The PDK used here is IHP SG13G2 with a modified .lib file: the timing, capacitance and power values were changed, while the .lef, .gds and wire RC files are unchanged. All results below are for the modified .lib, and differ from what the original PDK gives.

`src/rtl/forwarding_writeback_unit.sv`:
```
// MEM/WB pipeline slots, register_file write port, operand forwarding and load-use stall.
// Optional HAZ_STATS_EN macro adds a saturating 16-bit stall counter output (stall_cnt).
module forwarding_writeback_unit #(
  parameter int DW     = 32,
  parameter int AW     = 4,
  parameter int PC_REG = 15
) (
  input  logic          clk,
  input  logic          rst,
  input  logic          hold,
  input  logic          ex_rf_en,
  input  logic          ex_load,
  input  logic [AW-1:0] ex_rd,
  input  logic [DW-1:0] ex_alu,
  input  logic [DW-1:0] mem_data,
  input  logic [AW-1:0] ra,
  input  logic [AW-1:0] rb,
  input  logic [AW-1:0] rc,
  input  logic [DW-1:0] pa,
  input  logic [DW-1:0] pb,
  input  logic [DW-1:0] pc,
  output logic [DW-1:0] opa,
  output logic [DW-1:0] opb,
  output logic [DW-1:0] opc,
  output logic [DW-1:0] pw,
  output logic [AW-1:0] rw,
  output logic          e,
  output logic          stall
`ifdef HAZ_STATS_EN
  ,
  output logic [15:0]   stall_cnt
`endif
);

  localparam logic [AW-1:0] PcIdx = AW'(PC_REG);

  logic          mem_v;
  logic          mem_load;
  logic [AW-1:0] mem_rd;
  logic [DW-1:0] mem_val;
  logic          wb_v;
  logic [AW-1:0] wb_rd;
  logic [DW-1:0] wb_val;
  logic [DW-1:0] mem_result;

  // A load's value only exists once memory answers during its MEM slot.
  assign mem_result = mem_load ? mem_data : mem_val;

  always_ff @(posedge clk) begin
    if (rst) begin
      mem_v    <= 1'b0;
      mem_load <= 1'b0;
      mem_rd   <= '0;
      mem_val  <= '0;
      wb_v     <= 1'b0;
      wb_rd    <= '0;
      wb_val   <= '0;
    end else if (!hold) begin
      mem_v    <= ex_rf_en & ~stall;
      mem_load <= ex_load & ~stall;
      mem_rd   <= ex_rd;
      mem_val  <= ex_alu;
      wb_v     <= mem_v;
      wb_rd    <= mem_rd;
      wb_val   <= mem_result;
    end
  end

  // The younger producer in MEM shadows an older one in WB; the PC register is never bypassed.
  function automatic logic [DW-1:0] fwd(
    input logic [AW-1:0] r,
    input logic [DW-1:0] port,
    input logic          mv,
    input logic [AW-1:0] mrd,
    input logic [DW-1:0] mres,
    input logic          wv,
    input logic [AW-1:0] wrd,
    input logic [DW-1:0] wval
  );
    if (r == PcIdx)             return port;
    else if (mv && (mrd == r))  return mres;
    else if (wv && (wrd == r))  return wval;
    else                        return port;
  endfunction

  assign opa = fwd(ra, pa, mem_v, mem_rd, mem_result, wb_v, wb_rd, wb_val);
  assign opb = fwd(rb, pb, mem_v, mem_rd, mem_result, wb_v, wb_rd, wb_val);
  assign opc = fwd(rc, pc, mem_v, mem_rd, mem_result, wb_v, wb_rd, wb_val);

  assign stall = ex_rf_en & ex_load & (ex_rd != PcIdx) &
                 ((ex_rd == ra) | (ex_rd == rb) | (ex_rd == rc));

  assign pw = wb_val;
  assign rw = wb_rd;
  assign e  = wb_v & ~hold;

`ifdef HAZ_STATS_EN
  always_ff @(posedge clk) begin
    if (rst) begin
      stall_cnt <= '0;
    end else if (stall && !hold && (stall_cnt != 16'hFFFF)) begin
      stall_cnt <= stall_cnt + 16'd1;
    end
  end
`endif

endmodule

```
`config.mk`:
```
export PLATFORM = ihp-sg13g2
export DESIGN_NAME = forwarding_writeback_unit
export DESIGN_NICKNAME = d
export VERILOG_FILES = /design/src/rtl/forwarding_writeback_unit.sv
export SDC_FILE = /design/constraint.sdc
export NUM_CORES = 1
export LEC_CHECK = 0
export BUFFER_PORTS_ARGS = -buffer_cell sg13g2_buf_2
export CAP_MARGIN = 5
export CORE_MARGIN = 20
export CORE_UTILIZATION = 53
export CTS_CLUSTER_SIZE = 4
export DETAILED_ROUTE_END_ITERATION = 16
export GPL_ROUTABILITY_DRIVEN = 0
export LIB_FILES = /design/modified/sg13g2_stdcell_typ_1p20V_25C.lib
export PLACE_DENSITY = 0.95
export SLEW_MARGIN = 20
export SYNTH_ARGS = -nofsm -noshare
export SYNTH_HDL_FRONTEND = slang
export SYNTH_SLANG_ARGS = --single-unit
```
`constraint.sdc`:
```
create_clock -name clk -period 2.3 [get_ports clk]
set_input_delay 0.46 -clock clk [delete_from_list [all_inputs] [get_ports clk]]
set_output_delay 0.46 -clock clk [all_outputs]
set_load 0.005 [all_outputs]
```
`ihp-sg13g2_excerpts/config.mk`:
```
# From ihp-sg13g2/config.mk (excerpt)
# A value set with ?= is a default, which the design's own settings replace.
export DONT_USE_CELLS += \
sg13g2_lgcp_1 \
sg13g2_sighold \
sg13g2_slgcp_1 \
sg13g2_dfrbp_2
export IO_PLACER_V ?= Metal2
export IO_PLACER_H ?= Metal3
export MIN_ROUTING_LAYER    ?= Metal2
export MAX_ROUTING_LAYER    ?= Metal5
```
`ihp-sg13g2_excerpts/tech.lef`:
```
# From ihp-sg13g2/lef/sg13g2_tech.lef (excerpt)
LAYER Metal2
  TYPE ROUTING ;
  DIRECTION VERTICAL ;
  PITCH 0.48 ;
  WIDTH 0.20 ;
END Metal2
LAYER Metal3
  TYPE ROUTING ;
  DIRECTION HORIZONTAL ;
  PITCH 0.42 ;
  WIDTH 0.20 ;
END Metal3
LAYER Metal4
  TYPE ROUTING ;
  DIRECTION VERTICAL ;
  PITCH 0.48 ;
  WIDTH 0.20 ;
END Metal4
LAYER Metal5
  TYPE ROUTING ;
  DIRECTION HORIZONTAL ;
  PITCH 0.42 ;
  WIDTH 0.20 ;
END Metal5
# From ihp-sg13g2/lef/sg13g2_stdcell.lef (excerpt)
SITE CoreSite
  CLASS CORE ;
  SIZE 0.48 BY 3.78 ;
END CoreSite
```
`ihp-sg13g2_excerpts/setRC.tcl`:
```
# From ihp-sg13g2/setRC.tcl (excerpt)
# Resistance in kohm and capacitance in pF, per um of wire. Final timing uses extracted values instead.
set_layer_rc -layer Metal2 -resistance 2.53519E-03 -capacitance 1.69121E-04
set_layer_rc -layer Metal3 -resistance 1.54329E-03 -capacitance 1.82832E-04
set_layer_rc -layer Metal4 -resistance 6.31424E-04 -capacitance 1.66454E-04
set_layer_rc -layer Metal5 -resistance 6.84051E-04 -capacitance 8.57431E-05
set_wire_rc -signal -resistance 2.07259E-03 -capacitance 1.73072E-04
set_wire_rc -clock -resistance 2.48603E-03 -capacitance 1.44812E-04
```
`ihp-sg13g2_excerpts/modified/cells.lib`:
```
/* Modified .lib (not the original IHP SG13G2 values) */
/* Excerpt of the modified library that the flow read. Cells: for some kinds of gate, the type with
   the most total area after synthesis of run 1. Some cells of the worst setup path after layout of
   run 1 are included. Some of that path's arcs have their delay table, with only the index points
   near the path's slews and loads. Where several tables fit an arc's edges, the slowest sets its
   delay; tables that set no delay on this path are left out. The other tables are samples, cut to
   their first index points. Everything else is left out. */
/* /design/modified/sg13g2_stdcell_typ_1p20V_25C.lib (modified) */
library (sg13g2_stdcell_typ_1p20V_25C) {
  delay_model : table_lookup;
  capacitive_load_unit (1,pf);
  leakage_power_unit : "1pW";
  time_unit : "1ns";
  voltage_unit : "1V";
  nom_voltage : 1.2;
  power_lut_template (POWER_7x7ds1) {
    variable_1 : input_transition_time;
    variable_2 : total_output_net_capacitance;
  }
  lu_table_template (TIMING_DELAY_7x7ds1) {
    variable_1 : input_net_transition;
    variable_2 : total_output_net_capacitance;
  }
  power_lut_template (passive_POWER_7x1ds1) {
    variable_1 : input_transition_time;
  }
  cell (sg13g2_a221oi_1) {
    area : 14.5152;
    cell_leakage_power : 71.0352;
    pin (Y) {
      direction : "output";
      function : "!((A1*A2)+(B1*B2)+C1)";
      timing () {
        related_pin : "C1";
        timing_sense : negative_unate;
        timing_type : combinational;
        when : "(!A1 * !A2 * B1 * !B2)";
        cell_fall (TIMING_DELAY_7x7ds1) {
          index_1 ("0.0186, 0.0966");
          index_2 ("0.001, 0.0234");
          values ( \
            "0.0198812, 0.0605607", \
            "0.0396945, 0.0973612" \
          );
        }
      }
    }
    pin (A1) {
      direction : "input";
      capacitance : 0.0033522;
    }
    pin (A2) {
      direction : "input";
      capacitance : 0.00339279;
    }
    pin (B1) {
      direction : "input";
      capacitance : 0.00330472;
    }
    pin (B2) {
      direction : "input";
      capacitance : 0.00341327;
    }
    pin (C1) {
      direction : "input";
      capacitance : 0.00322717;
    }
  }
  cell (sg13g2_and3_1) {
    area : 12.7008;
    cell_leakage_power : 118.796;
    pin (X) {
      direction : "output";
      function : "(A*B*C)";
      timing () {
        related_pin : "A";
        timing_sense : positive_unate;
        timing_type : combinational;
        cell_rise (TIMING_DELAY_7x7ds1) {
          index_1 ("0.0186, 0.0966, 0.174");
          index_2 ("0.001, 0.0234, 0.039");
          values ( \
            "0.0800114, 0.147302, 0.186429", \
            "0.108313, 0.176058, 0.215441", \
            "0.128916, 0.198027, 0.23743" \
          );
        }
      }
    }
    pin (A) {
      direction : "input";
      capacitance : 0.00316965;
    }
    pin (B) {
      direction : "input";
      capacitance : 0.00314301;
    }
    pin (C) {
      direction : "input";
      capacitance : 0.0031531;
    }
  }
  cell (sg13g2_buf_1) {
    area : 7.2576;
    cell_leakage_power : 56.2617;
    pin (X) {
      direction : "output";
      function : "A";
    }
    pin (A) {
      direction : "input";
      capacitance : 0.00264817;
    }
  }
  cell (sg13g2_buf_2) {
    area : 9.072;
    pin (X) {
      direction : "output";
      function : "A";
      timing () {
        related_pin : "A";
        timing_sense : positive_unate;
        timing_type : combinational;
        cell_fall (TIMING_DELAY_7x7ds1) {
          index_1 ("0.0186, 0.0966, 0.174");
          index_2 ("0.001, 0.0468");
          values ( \
            "0.0543325, 0.109086", \
            "0.0866225, 0.142533", \
            "0.107852, 0.165457" \
          );
        }
      }
    }
    pin (A) {
      direction : "input";
      capacitance : 0.00306453;
    }
  }
  cell (sg13g2_dfrbpq_1) {
    area : 48.9888;
    cell_leakage_power : 296.099;
    pin (Q) {
      direction : "output";
      function : "IQ";
      timing () {
        related_pin : "CLK";
        timing_sense : non_unate;
        timing_type : rising_edge;
        cell_rise (TIMING_DELAY_7x7ds1) {
          index_1 ("0.0186, 0.0966");
          index_2 ("0.001, 0.0234");
          values ( \
            "0.101603, 0.144011", \
            "0.126024, 0.168806" \
          );
        }
      }
    }
    pin (CLK) {
      direction : "input";
      capacitance : 0.00252041;
      internal_power () {
        rise_power (passive_POWER_7x1ds1) {
          index_1 ("0.0186, 0.0966");
          values ( \
            "0.00695948, 0.00671611" \
          );
        }
      }
    }
    pin (D) {
      direction : "input";
      capacitance : 0.00129185;
    }
    pin (RESET_B) {
      direction : "input";
      capacitance : 0.00462886;
    }
    ff (IQ,IQN) {
      clear : "RESET_B'";
      clocked_on : "CLK";
      next_state : "D";
    }
  }
  cell (sg13g2_inv_1) {
    area : 5.4432;
    cell_leakage_power : 56.0728;
    pin (Y) {
      direction : "output";
      function : "!(A)";
      timing () {
        related_pin : "A";
        timing_sense : negative_unate;
        timing_type : combinational;
        cell_rise (TIMING_DELAY_7x7ds1) {
          index_1 ("0.0186, 0.0966, 0.174");
          index_2 ("0.001, 0.0234, 0.039");
          values ( \
            "0.0158348, 0.0653706, 0.0986655", \
            "0.0306717, 0.0980818, 0.132703", \
            "0.0380837, 0.123993, 0.162652" \
          );
        }
      }
    }
    pin (A) {
      direction : "input";
      capacitance : 0.00387106;
    }
  }
  cell (sg13g2_mux2_1) {
    area : 18.144;
    cell_leakage_power : 192.144;
    pin (X) {
      direction : "output";
      function : "(!S*A0)+(S*A1)";
      timing () {
        related_pin : "A0";
        timing_sense : positive_unate;
        timing_type : combinational;
        cell_rise (TIMING_DELAY_7x7ds1) {
          index_1 ("0.0186, 0.0966, 0.174");
          index_2 ("0.001, 0.0234");
          values ( \
            "0.049768, 0.0942547", \
            "0.0721395, 0.116836", \
            "0.0873632, 0.132622" \
          );
        }
      }
      internal_power () {
        related_pin : "S";
        rise_power (POWER_7x7ds1) {
          index_1 ("0.0186, 0.0966, 0.174");
          index_2 ("0.001, 0.0234, 0.039");
          values ( \
            "0.00535529, 0.00557985, 0.00559607", \
            "0.0053014, 0.00551457, 0.00554903", \
            "0.005283, 0.00545439, 0.00549073" \
          );
        }
      }
    }
    pin (A0) {
      direction : "input";
      capacitance : 0.00347569;
    }
    pin (A1) {
      direction : "input";
      capacitance : 0.00360576;
    }
    pin (S) {
      direction : "input";
      capacitance : 0.00631289;
    }
  }
  cell (sg13g2_nand2_1) {
    area : 7.2576;
    cell_leakage_power : 67.4338;
    pin (Y) {
      direction : "output";
      function : "!(A*B)";
      internal_power () {
        related_pin : "B";
        rise_power (POWER_7x7ds1) {
          index_1 ("0.0186, 0.0966");
          index_2 ("0.001, 0.0234");
          values ( \
            "0.00140025, 0.00150616", \
            "0.00129074, 0.00140844" \
          );
        }
      }
    }
    pin (A) {
      direction : "input";
      capacitance : 0.00331882;
    }
    pin (B) {
      direction : "input";
      capacitance : 0.00342484;
    }
  }
  cell (sg13g2_nand4_1) {
    area : 10.8864;
    pin (Y) {
      direction : "output";
      function : "!(A*B*C*D)";
      timing () {
        related_pin : "C";
        timing_sense : negative_unate;
        timing_type : combinational;
        cell_fall (TIMING_DELAY_7x7ds1) {
          index_1 ("0.0186, 0.0966");
          index_2 ("0.001, 0.0234, 0.039");
          values ( \
            "0.0681031, 0.221118, 0.326474", \
            "0.0901624, 0.246908, 0.352622" \
          );
        }
      }
    }
    pin (A) {
      direction : "input";
      capacitance : 0.00330168;
    }
    pin (B) {
      direction : "input";
      capacitance : 0.00346189;
    }
    pin (C) {
      direction : "input";
      capacitance : 0.00348343;
    }
    pin (D) {
      direction : "input";
      capacitance : 0.00344924;
    }
  }
  cell (sg13g2_nor2_1) {
    area : 7.2576;
    cell_leakage_power : 39.8033;
    pin (Y) {
      direction : "output";
      function : "!(A+B)";
      timing () {
        related_pin : "A";
        timing_sense : negative_unate;
        timing_type : combinational;
        cell_rise (TIMING_DELAY_7x7ds1) {
          index_1 ("0.0966, 0.174, 0.3294");
          index_2 ("0.001, 0.0234, 0.039");
          values ( \
            "0.0669228, 0.208121, 0.300003", \
            "0.0800374, 0.23582, 0.328875", \
            "0.0960889, 0.284543, 0.384143" \
          );
        }
      }
    }
    pin (A) {
      direction : "input";
      capacitance : 0.00328393;
    }
    pin (B) {
      direction : "input";
      capacitance : 0.00315258;
    }
  }
  cell (sg13g2_nor3_2) {
    area : 16.3296;
    pin (Y) {
      direction : "output";
      function : "!(A+B+C)";
      timing () {
        related_pin : "A";
        timing_sense : negative_unate;
        timing_type : combinational;
        cell_rise (TIMING_DELAY_7x7ds1) {
          index_1 ("0.0186, 0.0966");
          index_2 ("0.001, 0.0468, 0.078");
          values ( \
            "0.0712168, 0.280003, 0.420066", \
            "0.0967882, 0.307908, 0.448478" \
          );
        }
      }
    }
    pin (A) {
      direction : "input";
      capacitance : 0.00622047;
    }
    pin (B) {
      direction : "input";
      capacitance : 0.00621194;
    }
    pin (C) {
      direction : "input";
      capacitance : 0.0060176;
    }
  }
  cell (sg13g2_o21ai_1) {
    area : 9.072;
    cell_leakage_power : 72.1848;
    pin (Y) {
      direction : "output";
      function : "!((A1+A2)*B1)";
      timing () {
        related_pin : "A1";
        timing_sense : negative_unate;
        timing_type : combinational;
        cell_rise (TIMING_DELAY_7x7ds1) {
          index_1 ("0.0186, 0.0966");
          index_2 ("0.001, 0.0234, 0.039");
          values ( \
            "0.0501311, 0.16772, 0.248238", \
            "0.0715112, 0.192024, 0.272754" \
          );
        }
      }
    }
    pin (A1) {
      direction : "input";
      capacitance : 0.00438302;
    }
    pin (A2) {
      direction : "input";
      capacitance : 0.00434278;
    }
    pin (B1) {
      direction : "input";
      capacitance : 0.00417252;
    }
  }
  cell (sg13g2_or2_1) {
    area : 9.072;
    cell_leakage_power : 85.0223;
    pin (X) {
      direction : "output";
      function : "(A+B)";
      timing () {
        related_pin : "A";
        timing_sense : positive_unate;
        timing_type : combinational;
        cell_rise (TIMING_DELAY_7x7ds1) {
          index_1 ("0.0186, 0.0966, 0.174");
          index_2 ("0.001, 0.0234");
          values ( \
            "0.0434024, 0.0942026", \
            "0.0720184, 0.123222", \
            "0.0904727, 0.142345" \
          );
        }
      }
    }
    pin (A) {
      direction : "input";
      capacitance : 0.002765;
    }
    pin (B) {
      direction : "input";
      capacitance : 0.00257277;
    }
  }
  cell (sg13g2_tiehi) {
    area : 7.2576;
    cell_leakage_power : 27.2911;
    pin (L_HI) {
      direction : "output";
      function : "1";
    }
  }
  cell (sg13g2_xor2_1) {
    area : 14.5152;
    cell_leakage_power : 101.649;
    pin (X) {
      direction : "output";
      function : "(A^B)";
      timing () {
        related_pin : "B";
        timing_sense : positive_unate;
        timing_type : combinational;
        when : "!A";
        cell_fall (TIMING_DELAY_7x7ds1) {
          index_1 ("0.0186, 0.0966");
          index_2 ("0.001, 0.0234, 0.039");
          values ( \
            "0.0477691, 0.0837068, 0.10447", \
            "0.066185, 0.102975, 0.123915" \
          );
        }
      }
    }
    pin (A) {
      direction : "input";
      capacitance : 0.00654961;
    }
    pin (B) {
      direction : "input";
      capacitance : 0.0058546;
    }
  }
}
```
(results with the modified .lib)
Word-level counts from Yosys, hierarchy flattened
Index checks and enable logic that the tools add are counted.

Register bits after elaboration: 75. Input port bits: 181.

Eq/ne operators: 13. Mux-type cells: 10. Bitwise gates (word level): 10. Reductions and logical operators: 6.

Operators by type and width (number): $mux W32 (10); $eq A4 B4 Y1 (9); $eq A4 B4 Y1 const B (3); $and A1 B1 Y1 (6); $logic_and A1 B1 Y1 (6); $ne A4 B4 Y1 const B (1); $not A1 Y1 (2); $or A1 B1 Y1 (2).

Longest topological paths before layout
Gate-level depths: netlist of run 1.

Word-level depth: 6. Gate-level depth with buffers: 8.

Worst setup path before layout of run 1
OpenSTA, ideal clock, no wires.

Path type: input to output. Start point: input port ra[1]. End point: output port opa[10]. Arrival time: 1.157 ns. Slack: 0.683 ns. Stages on the path: 8. Path buffers: 3. Cells stage by stage: xor2_1 > nor3_2 > nand4_1 > buf_4 > and2_1 > buf_4 > buf_8 > a221oi_1.

Cells in the longest elaborated chain, start to end: 5. Elaborated cells between the ends (all ways): 8.

Ends and longest elaborated chain: from (decl) (line 16) `input logic [AW-1:0] ra,`; $eq A4 B4 Y1 (line 82) `else if (wv && (wrd == r)) return wval;`; $logic_and A1 B1 Y1 (line 82); $mux W32 (line 82); $mux W32 (line 81) `else if (mv && (mrd == r)) return mres;`; $mux W32 * (line 80) `if (r == PcIdx) return port;`; to (decl) (line 22) `output logic [DW-1:0] opa,`.

Mark *: on every way between the ends. The rest lies on a longest branch, timed or not.

Worst setup path in the final report of run 1
Start point: input port ra[1]. End point: output port opa[16].

The elaborated chain is that of the path after synthesis.

Cells and area after synthesis of run 1, for the excerpt's cell types
Cells by type: dfrbpq_1 (number 75, area of all instances 3674.2 µm²); nand2_1 (number 172, area of all instances 1248.3 µm²); mux2_1 (number 32, area of all instances 580.6 µm²); a221oi_1 (number 33, area of all instances 479.0 µm²); nor2_1 (number 65, area of all instances 471.7 µm²); inv_1 (number 64, area of all instances 348.4 µm²); xor2_1 (number 24, area of all instances 348.4 µm²); buf_1 (number 35, area of all instances 254.0 µm²); buf_2 (number 28, area of all instances 254.0 µm²); nand4_1 (number 7, area of all instances 76.2 µm²); and3_1 (number 4, area of all instances 50.8 µm²); o21ai_1 (number 3, area of all instances 27.2 µm²); or2_1 (number 2, area of all instances 18.1 µm²); nor3_2 (number 1, area of all instances 16.3 µm²); tiehi (number 1, area of all instances 7.3 µm²); types not in the excerpt (12) (number 286, area of all instances 2796.5 µm²); total (number 832, area of all instances 10651.1 µm²).

Slew, load and delay along the final worst setup path of run 1
Extracted parasitics: loads include the wires, and delays are computed at the effective capacitance, not at the whole load.

Path type: input to output. Input arrival: 0.4600 ns.

Arcs: buf_2 (arc A -> X, edges fall -> fall, wire delay to the input 0.0000 ns, input slew 0.0001 ns, output load 0.0291 pF, cell delay 0.0799 ns, output arrival 0.5400 ns); xor2_1 (arc B -> X, edges fall -> fall, wire delay to the input 0.0001 ns, input slew 0.0497 ns, output load 0.0118 pF, cell delay 0.0724 ns, output arrival 0.6125 ns); nor3_2 (arc A -> Y, edges fall -> rise, wire delay to the input 0.0002 ns, input slew 0.0543 ns, output load 0.0091 pF, cell delay 0.1201 ns, output arrival 0.7328 ns); nand4_1 (arc C -> Y, edges rise -> fall, wire delay to the input 0.0001 ns, input slew 0.0951 ns, output load 0.0093 pF, cell delay 0.1475 ns, output arrival 0.8804 ns); buf_1 (arc A -> X, edges fall -> fall, wire delay to the input 0.0001 ns, input slew 0.1226 ns, output load 0.0560 pF, cell delay 0.1970 ns, output arrival 1.0776 ns); buf_1 (arc A -> X, edges fall -> fall, wire delay to the input 0.0008 ns, input slew 0.1580 ns, output load 0.0427 pF, cell delay 0.1798 ns, output arrival 1.2581 ns); buf_1 (arc A -> X, edges fall -> fall, wire delay to the input 0.0007 ns, input slew 0.1226 ns, output load 0.0400 pF, cell delay 0.1654 ns, output arrival 1.4242 ns); nor2_1 (arc A -> Y, edges fall -> rise, wire delay to the input 0.0010 ns, input slew 0.1150 ns, output load 0.0054 pF, cell delay 0.0984 ns, output arrival 1.5237 ns); a221oi_1 (arc C1 -> Y, edges rise -> fall, wire delay to the input 0.0001 ns, input slew 0.0713 ns, output load 0.0050 pF, cell delay 0.0426 ns, output arrival 1.5663 ns); buf_2 (arc A -> X, edges fall -> fall, wire delay to the input 0.0000 ns, input slew 0.0698 ns, output load 0.0109 pF, cell delay 0.0874 ns, output arrival 1.6538 ns).

Arrival time: 1.6539 ns. Data required time: 1.8400 ns. Slack: 0.1861 ns.

(results with the modified .lib)
==> results.yml, run 1 <==
power:
  leakagePower_uw: 0.200
  clkPwrFrac_pct: 39.5
  swShare_pct: 28.9
  combinationalPowerShare_pct: 17.2
  internal_power_uw: 2010
  p_sw_uw: 817
  power_density_nw_per_um2: 189
  vdd_drop_max_mv: 3.15
  p_seq_share_pct: 43.4
setup_path:
  cpLargestDelayFamily: "buffers and inverters"
  worstPathCellList: "buf_2 -> xor2_1 -> nor3_2 -> nand4_1 -> buf_1 -> buf_1 -> buf_1 -> nor2_1 -> a221oi_1 -> buf_2"
  cp_data_arrival_time_ps: 1650
  critPathKind: "input port to output port"
  timing.rr.start: "mem_load"
  max_stage_delay_ps: 200
  r2r_setup_slack_ps: 1220
  crit_top_cell: "buf_1"
  worst_setup_path_start_kind: "input port"
  critPathBufInv: 5
  r2r-end: "pw[19]"
  rr_worst_depth: 5
  critPathSlowestCell: "buf_1"
  endpoint_kind: "output port"
  crit_required_ps: 1840
  path_max_fanout: 8
clock_network:
  cts_max_level: 4
  cts_resized: 0
  cts_tree: "built"
  cts_hold_buf: 0
  cts_buffer_depth: 2
  insertion_delay_ps: 270
  cts-root-buf: "buf_8"
  postCtsSetupRepairBufs: 0
  numCtsBuffers: 17
  cts.sinks: 75
  path_clk_slew_ps: 20
global_routing:
  grt_overflow: 0
  grt_pass1_wl_um: 51200
  grt_pass1_vias: 7063
  grt_antenna_before_repair: 0
  grt_usage_pct: 13.7
  grt_max_degree: 17
drt:
  drtAntennaViolNets: 0
  wl_per_cell_um: 27.3
  dr_wl_metal4_um: 1660
  wl_metal2_um: 17800
  route.detailed.drc: 0
  vias: 7216
  first_pass_iters: 5
  routed_wl_um: 34600
  dr.first_iter.drc_count: 473
  routed-wl-metal3_um: 15100
  via_per_inst: 5.69
die:
  rows: 36
  die_x_um: 182
  initial_core_util_pct: 55.3
  die_height_um: 182
  ios: 315
  tap_cells: 0
  core_area_um2: 19300
  dieArea_um2: 33000
logic_synthesis:
  synthCells: 832
  avgSynthCellArea_um2: 12.8
  yosys_register_bits: 75
  synth_area_um2: 10700
  seq_area_frac_synth_pct: 34.5
  yosysWarnings: 1
  ys_types: 27
sta:
  max_freq_mhz: 473
  slew_violations: 0
  fanout_violations: 1
  whs_ps: 205
  final-setup-viol-count: 0
  setup_tns_ps: 0
  fin_crit_sh_pct: 91.9
  finalHoldViolCount: 0
  slew_headroom_pct: 88.9
  worstMarginPinSlew_ps: 277
  clock_skew_ps: 4.73
  timing.final.crit_period_ps: 2110
  rsz0062_at_grt: "no"
hold_path:
  whs_path_depth: 2
  hold_path_class: "flip-flop to flip-flop"
  hp-start: "mem_val[11]"
  hold_end: "mem_val[11]"
place:
  portBuffers: 314
  dpl.hpwl_um: 28200
final_layout:
  final_cell_mix: "317 x buf_2, 172 x nand2_1, 96 x buf_1"
  syn_to_final_growth_pct: 40.1
  fillers: 862
  final_layout_size_suffix_gt1_share_pct: 26.6
  layout_commonest_cell: "buf_2"
  num_antenna_cells: 0
  num-nets-final: 1447
outcome:
  violations: "fanout limit"
  status: "finished, violations left"
flow_run:
  drv_cap: 0
==> power groups by stage <==
stage,Clock [uW],Sequential [uW],Combinational [uW]
detailed placement,0,1230,471
CTS,1130,1220,477
finish,1120,1220,485
global placement,0,1230,453
global route,1180,1230,535
floorplan,0,1210,244
==> worst register-to-register path, stage delays in order (launching register included) <==
cell and delay, ps:
dfrbpq_1 190, buf_1 220, buf_2 210, mux2_1 120, nor2_1 60, nor3_1 180
==> state kept, by name, indices dropped and copies added (netlist names) <==
| register | flops |
|---|---|
| mem_load | 1 |
| pw | 32 |
| mem_val | 32 |
| rw | 4 |
| mem_v | 1 |
| wb_v | 1 |
| mem_rd | 4 |
==> final cells by class <==
class | count | area [um2] | area share (%)
Multi-Input combinational cell | 622 | 5990 | 40.1
Sequential cell | 75 | 3670 | 24.6
Timing Repair Buffer | 411 | 3590 | 24.0
Clock buffer | 22 | 786 | 5.26
Tie cell | 75 | 544 | 3.65
Inverter | 64 | 348 | 2.33
==> cell families after synthesis <==
group / count (synthesis) / share of synthesized area [%]
AO/OA/AOI/OAI: 113 / 11.9
XOR/XNOR: 35 / 4.77
buffers and inverters: 134 / 9.25
flip-flops: 75 / 34.5
multiplexers: 32 / 5.45
other: 1 / 0.0681
AND/OR/NAND/NOR: 442 / 34.1
==> how the worst max path moves through the flow <==
stage                      from  slack, ps  endpoint  cells past startpoint
after global placement    ra[1]        260   opa[17]                     10
after floorplan           ra[1]        680   opa[10]                      8
after CTS                 ra[1]        220   opa[16]                     10
final                     ra[1]        190   opa[16]                     10
after global routing      ra[1]         90   opa[17]                     10
after detailed placement  ra[1]        190   opa[16]                     10
==> cell usage after synthesis <==
master    instances  area share [%]
nand2_1         172              12
dfrbpq_1         75              34
nand3_1          68             5.8
nor2_1           65             4.4
inv_1            64             3.3
a21oi_1          43             3.7
nand2b_1         41             3.5
nor2b_1          36             3.1
nor3_1           36             3.1
buf_1            35             2.4
a22oi_1          34             3.5
a221oi_1         33             4.5
mux2_1           32             5.5
buf_2            28             2.4
xor2_1           24             3.3
xnor2_1          11             1.5
nand4_1           7            0.72
and2_1            5            0.43
and3_1            4            0.48
buf_4             4            0.55
buf_8             3            0.66
nor4_1            3            0.31
o21ai_1           3            0.26
and4_1            2            0.27
or2_1             2            0.17
nor3_2            1            0.15
tiehi             1           0.068
==> metrics by stage <==
stage	setup slack, ps	area [um2]	std cells	power [uW]	utilization [%]
floorplan	683	11200	906	1460	-
detailed placement	192	14100	1247	1700	73.4
global route	93.4	14900	1269	2940	77.5
finish	186	14900	1269	2820	77.5
global placement	265	14100	1247	1680	73.4
CTS	216	14900	1269	2830	77.5
==> per-layer routing <==
metal / vias up / track usage, % / part of all wire (%)
Metal3: 297 / 21.0 / 44
Metal4: 3 / 0.216 / 4.8
Metal5: - / 0 / 0.055
Metal1: 3634 / - / -
Metal2: 3282 / 35.1 / 52
Note: power is estimated with default switching activity, not from simulation.
==> inputs of run 2 (changes only) <==
CORE_ASPECT_RATIO = 1.4   (was not set)
(results with the modified .lib)
==> results.yml, run 2 (synthesis results as in run 1) <==
hold_path:
  whs_path_depth: 2
  hold_path_class: "flip-flop to flip-flop"
  hold_end: "mem_val[26]"
  hp-start: "mem_val[26]"
drt:
  dr.first_iter.drc_count: 522
  drtAntennaViolNets: 0
  via_per_inst: 5.76
  wl_per_cell_um: 27.1
  dr_wl_metal4_um: 2590
  route.detailed.drc: 0
  first_pass_iters: 5
  routed_wl_um: 34500
  routed-wl-metal3_um: 14100
  wl_metal2_um: 17700
  vias: 7309
die:
  tap_cells: 0
  initial_core_util_pct: 54.8
  rows: 43
  core_area_um2: 19400
  ios: 315
  dieArea_um2: 33200
  die_x_um: 160
  die_height_um: 208
sta:
  slew_violations: 0
  fin_crit_sh_pct: 92.1
  clock_skew_ps: 8.11
  final-setup-viol-count: 0
  rsz0062_at_grt: "no"
  slew_headroom_pct: 87.9
  setup_tns_ps: 0
  fanout_violations: 1
  worstMarginPinSlew_ps: 302
  max_freq_mhz: 472
  timing.final.crit_period_ps: 2120
  finalHoldViolCount: 0
outcome:
  violations: "fanout limit"
  status: "finished, violations left"
clock_network:
  postCtsSetupRepairBufs: 0
  cts.sinks: 75
  cts_hold_buf: 0
  cts-root-buf: "buf_8"
  cts_resized: 0
  numCtsBuffers: 17
  cts_max_level: 4
  insertion_delay_ps: 280
  cts_tree: "built"
  cts_buffer_depth: 2
  path_clk_slew_ps: 20
setup_path:
  r2r_setup_slack_ps: 1210
  crit_top_cell: "buf_1"
  cp_data_arrival_time_ps: 1660
  max_stage_delay_ps: 190
  critPathKind: "input port to output port"
  worstPathCellList: "buf_2 -> xor2_1 -> nor3_2 -> nand4_1 -> buf_1 -> buf_1 -> buf_1 -> nor2_1 -> a221oi_1 -> buf_2"
  rr_worst_depth: 5
  path_max_fanout: 8
  critPathSlowestCell: "buf_1"
  endpoint_kind: "output port"
  r2r-end: "pw[11]"
  worst_setup_path_start_kind: "input port"
  crit_required_ps: 1840
  timing.rr.start: "mem_load"
final_layout:
  syn_to_final_growth_pct: 40.6
  layout_commonest_cell: "buf_2"
  final_cell_mix: "320 x buf_2, 172 x nand2_1, 91 x buf_1"
  num_antenna_cells: 0
  num-nets-final: 1448
  final_layout_size_suffix_gt1_share_pct: 27.1
  final_cell_area_um2: 15000
power:
  p_sw_uw: 816
  leakagePower_uw: 0.201
  p_seq_share_pct: 43.3
  swShare_pct: 28.9
  internal_power_uw: 2010
  clkPwrFrac_pct: 39.5
  power_density_nw_per_um2: 189
  combinationalPowerShare_pct: 17.2
  vdd_drop_max_mv: 13.4
global_routing:
  grt_usage_pct: 13.5
  grt_pass1_vias: 6768
  grt_antenna_before_repair: 0
  grt_overflow: 0
  grt_max_degree: 17
  grt_pass1_wl_um: 50000
place:
  portBuffers: 314
  dpl.hpwl_um: 28500
  place_area_um2: 14200
flow_run:
  drv_cap: 0
## run 2: cell types whose count changed in the layout (fill, tap and decap cells not counted)
cell	before	now
buf_1	96	91
buf_8	2	4
buf_4	2	3
buf_2	317	320
## run 2: worst max-delay path by stage
stage	from	to	slack, ps	depth (start not counted)
floorplan	ra[1]	opa[10]	680	8
global placement	ra[1]	opa[31]	280	10
detailed placement	ra[1]	opa[20]	210	10
CTS	ra[1]	opa[20]	210	10
global route	ra[1]	opa[20]	140	10
finish	ra[1]	opa[20]	180	10
## run 2: metal layers
layer   part of all wire, %  global-route usage (%)  up-vias
Metal3                   41                    19.4      394
Metal1                    -                       -     3631
Metal5                 0.18                       0        -
Metal4                  7.5                   0.529        7
Metal2                   51                    36.5     3277
## run 2: stage by stage
stage | utilization [%] | hold WS [ps] | total power, uW | cells | worst slack (ps)
finish | 77.1 | 206 | 2820 | 1270 | 181
floorplan | - | 192 | 1460 | 906 | 683
global placement | 73.1 | 198 | 1690 | 1248 | 278
CTS | 77.1 | 206 | 2840 | 1270 | 206
detailed placement | 73.1 | 201 | 1710 | 1248 | 206
global route | 77.1 | 218 | 2950 | 1270 | 137
## run 2: power groups by stage
stage / logic [uW] / clock network [uW] / registers [uW]
final: 485 / 1120 / 1220
after global routing: 536 / 1180 / 1230
after CTS: 479 / 1130 / 1220
after detailed placement: 475 / 0 / 1230
after global placement: 458 / 0 / 1230
after floorplan: 244 / 0 / 1210
## run 2: layout make-up
cell class                      instances  area, um2
Multi-Input combinational cell        622       5990
Fill cell                             904       4450
Sequential cell                        75       3670
Timing Repair Buffer                  412       3640
Clock buffer                           22        786
Tie cell                               75        544
Inverter                               64        348
## run 2: worst max-delay path, delay by kind of cell
kind	cells	cell delay (ps)
xor+xnor	1	70
compound gates	1	50
simple gates	3	380
buf+inv	5	710
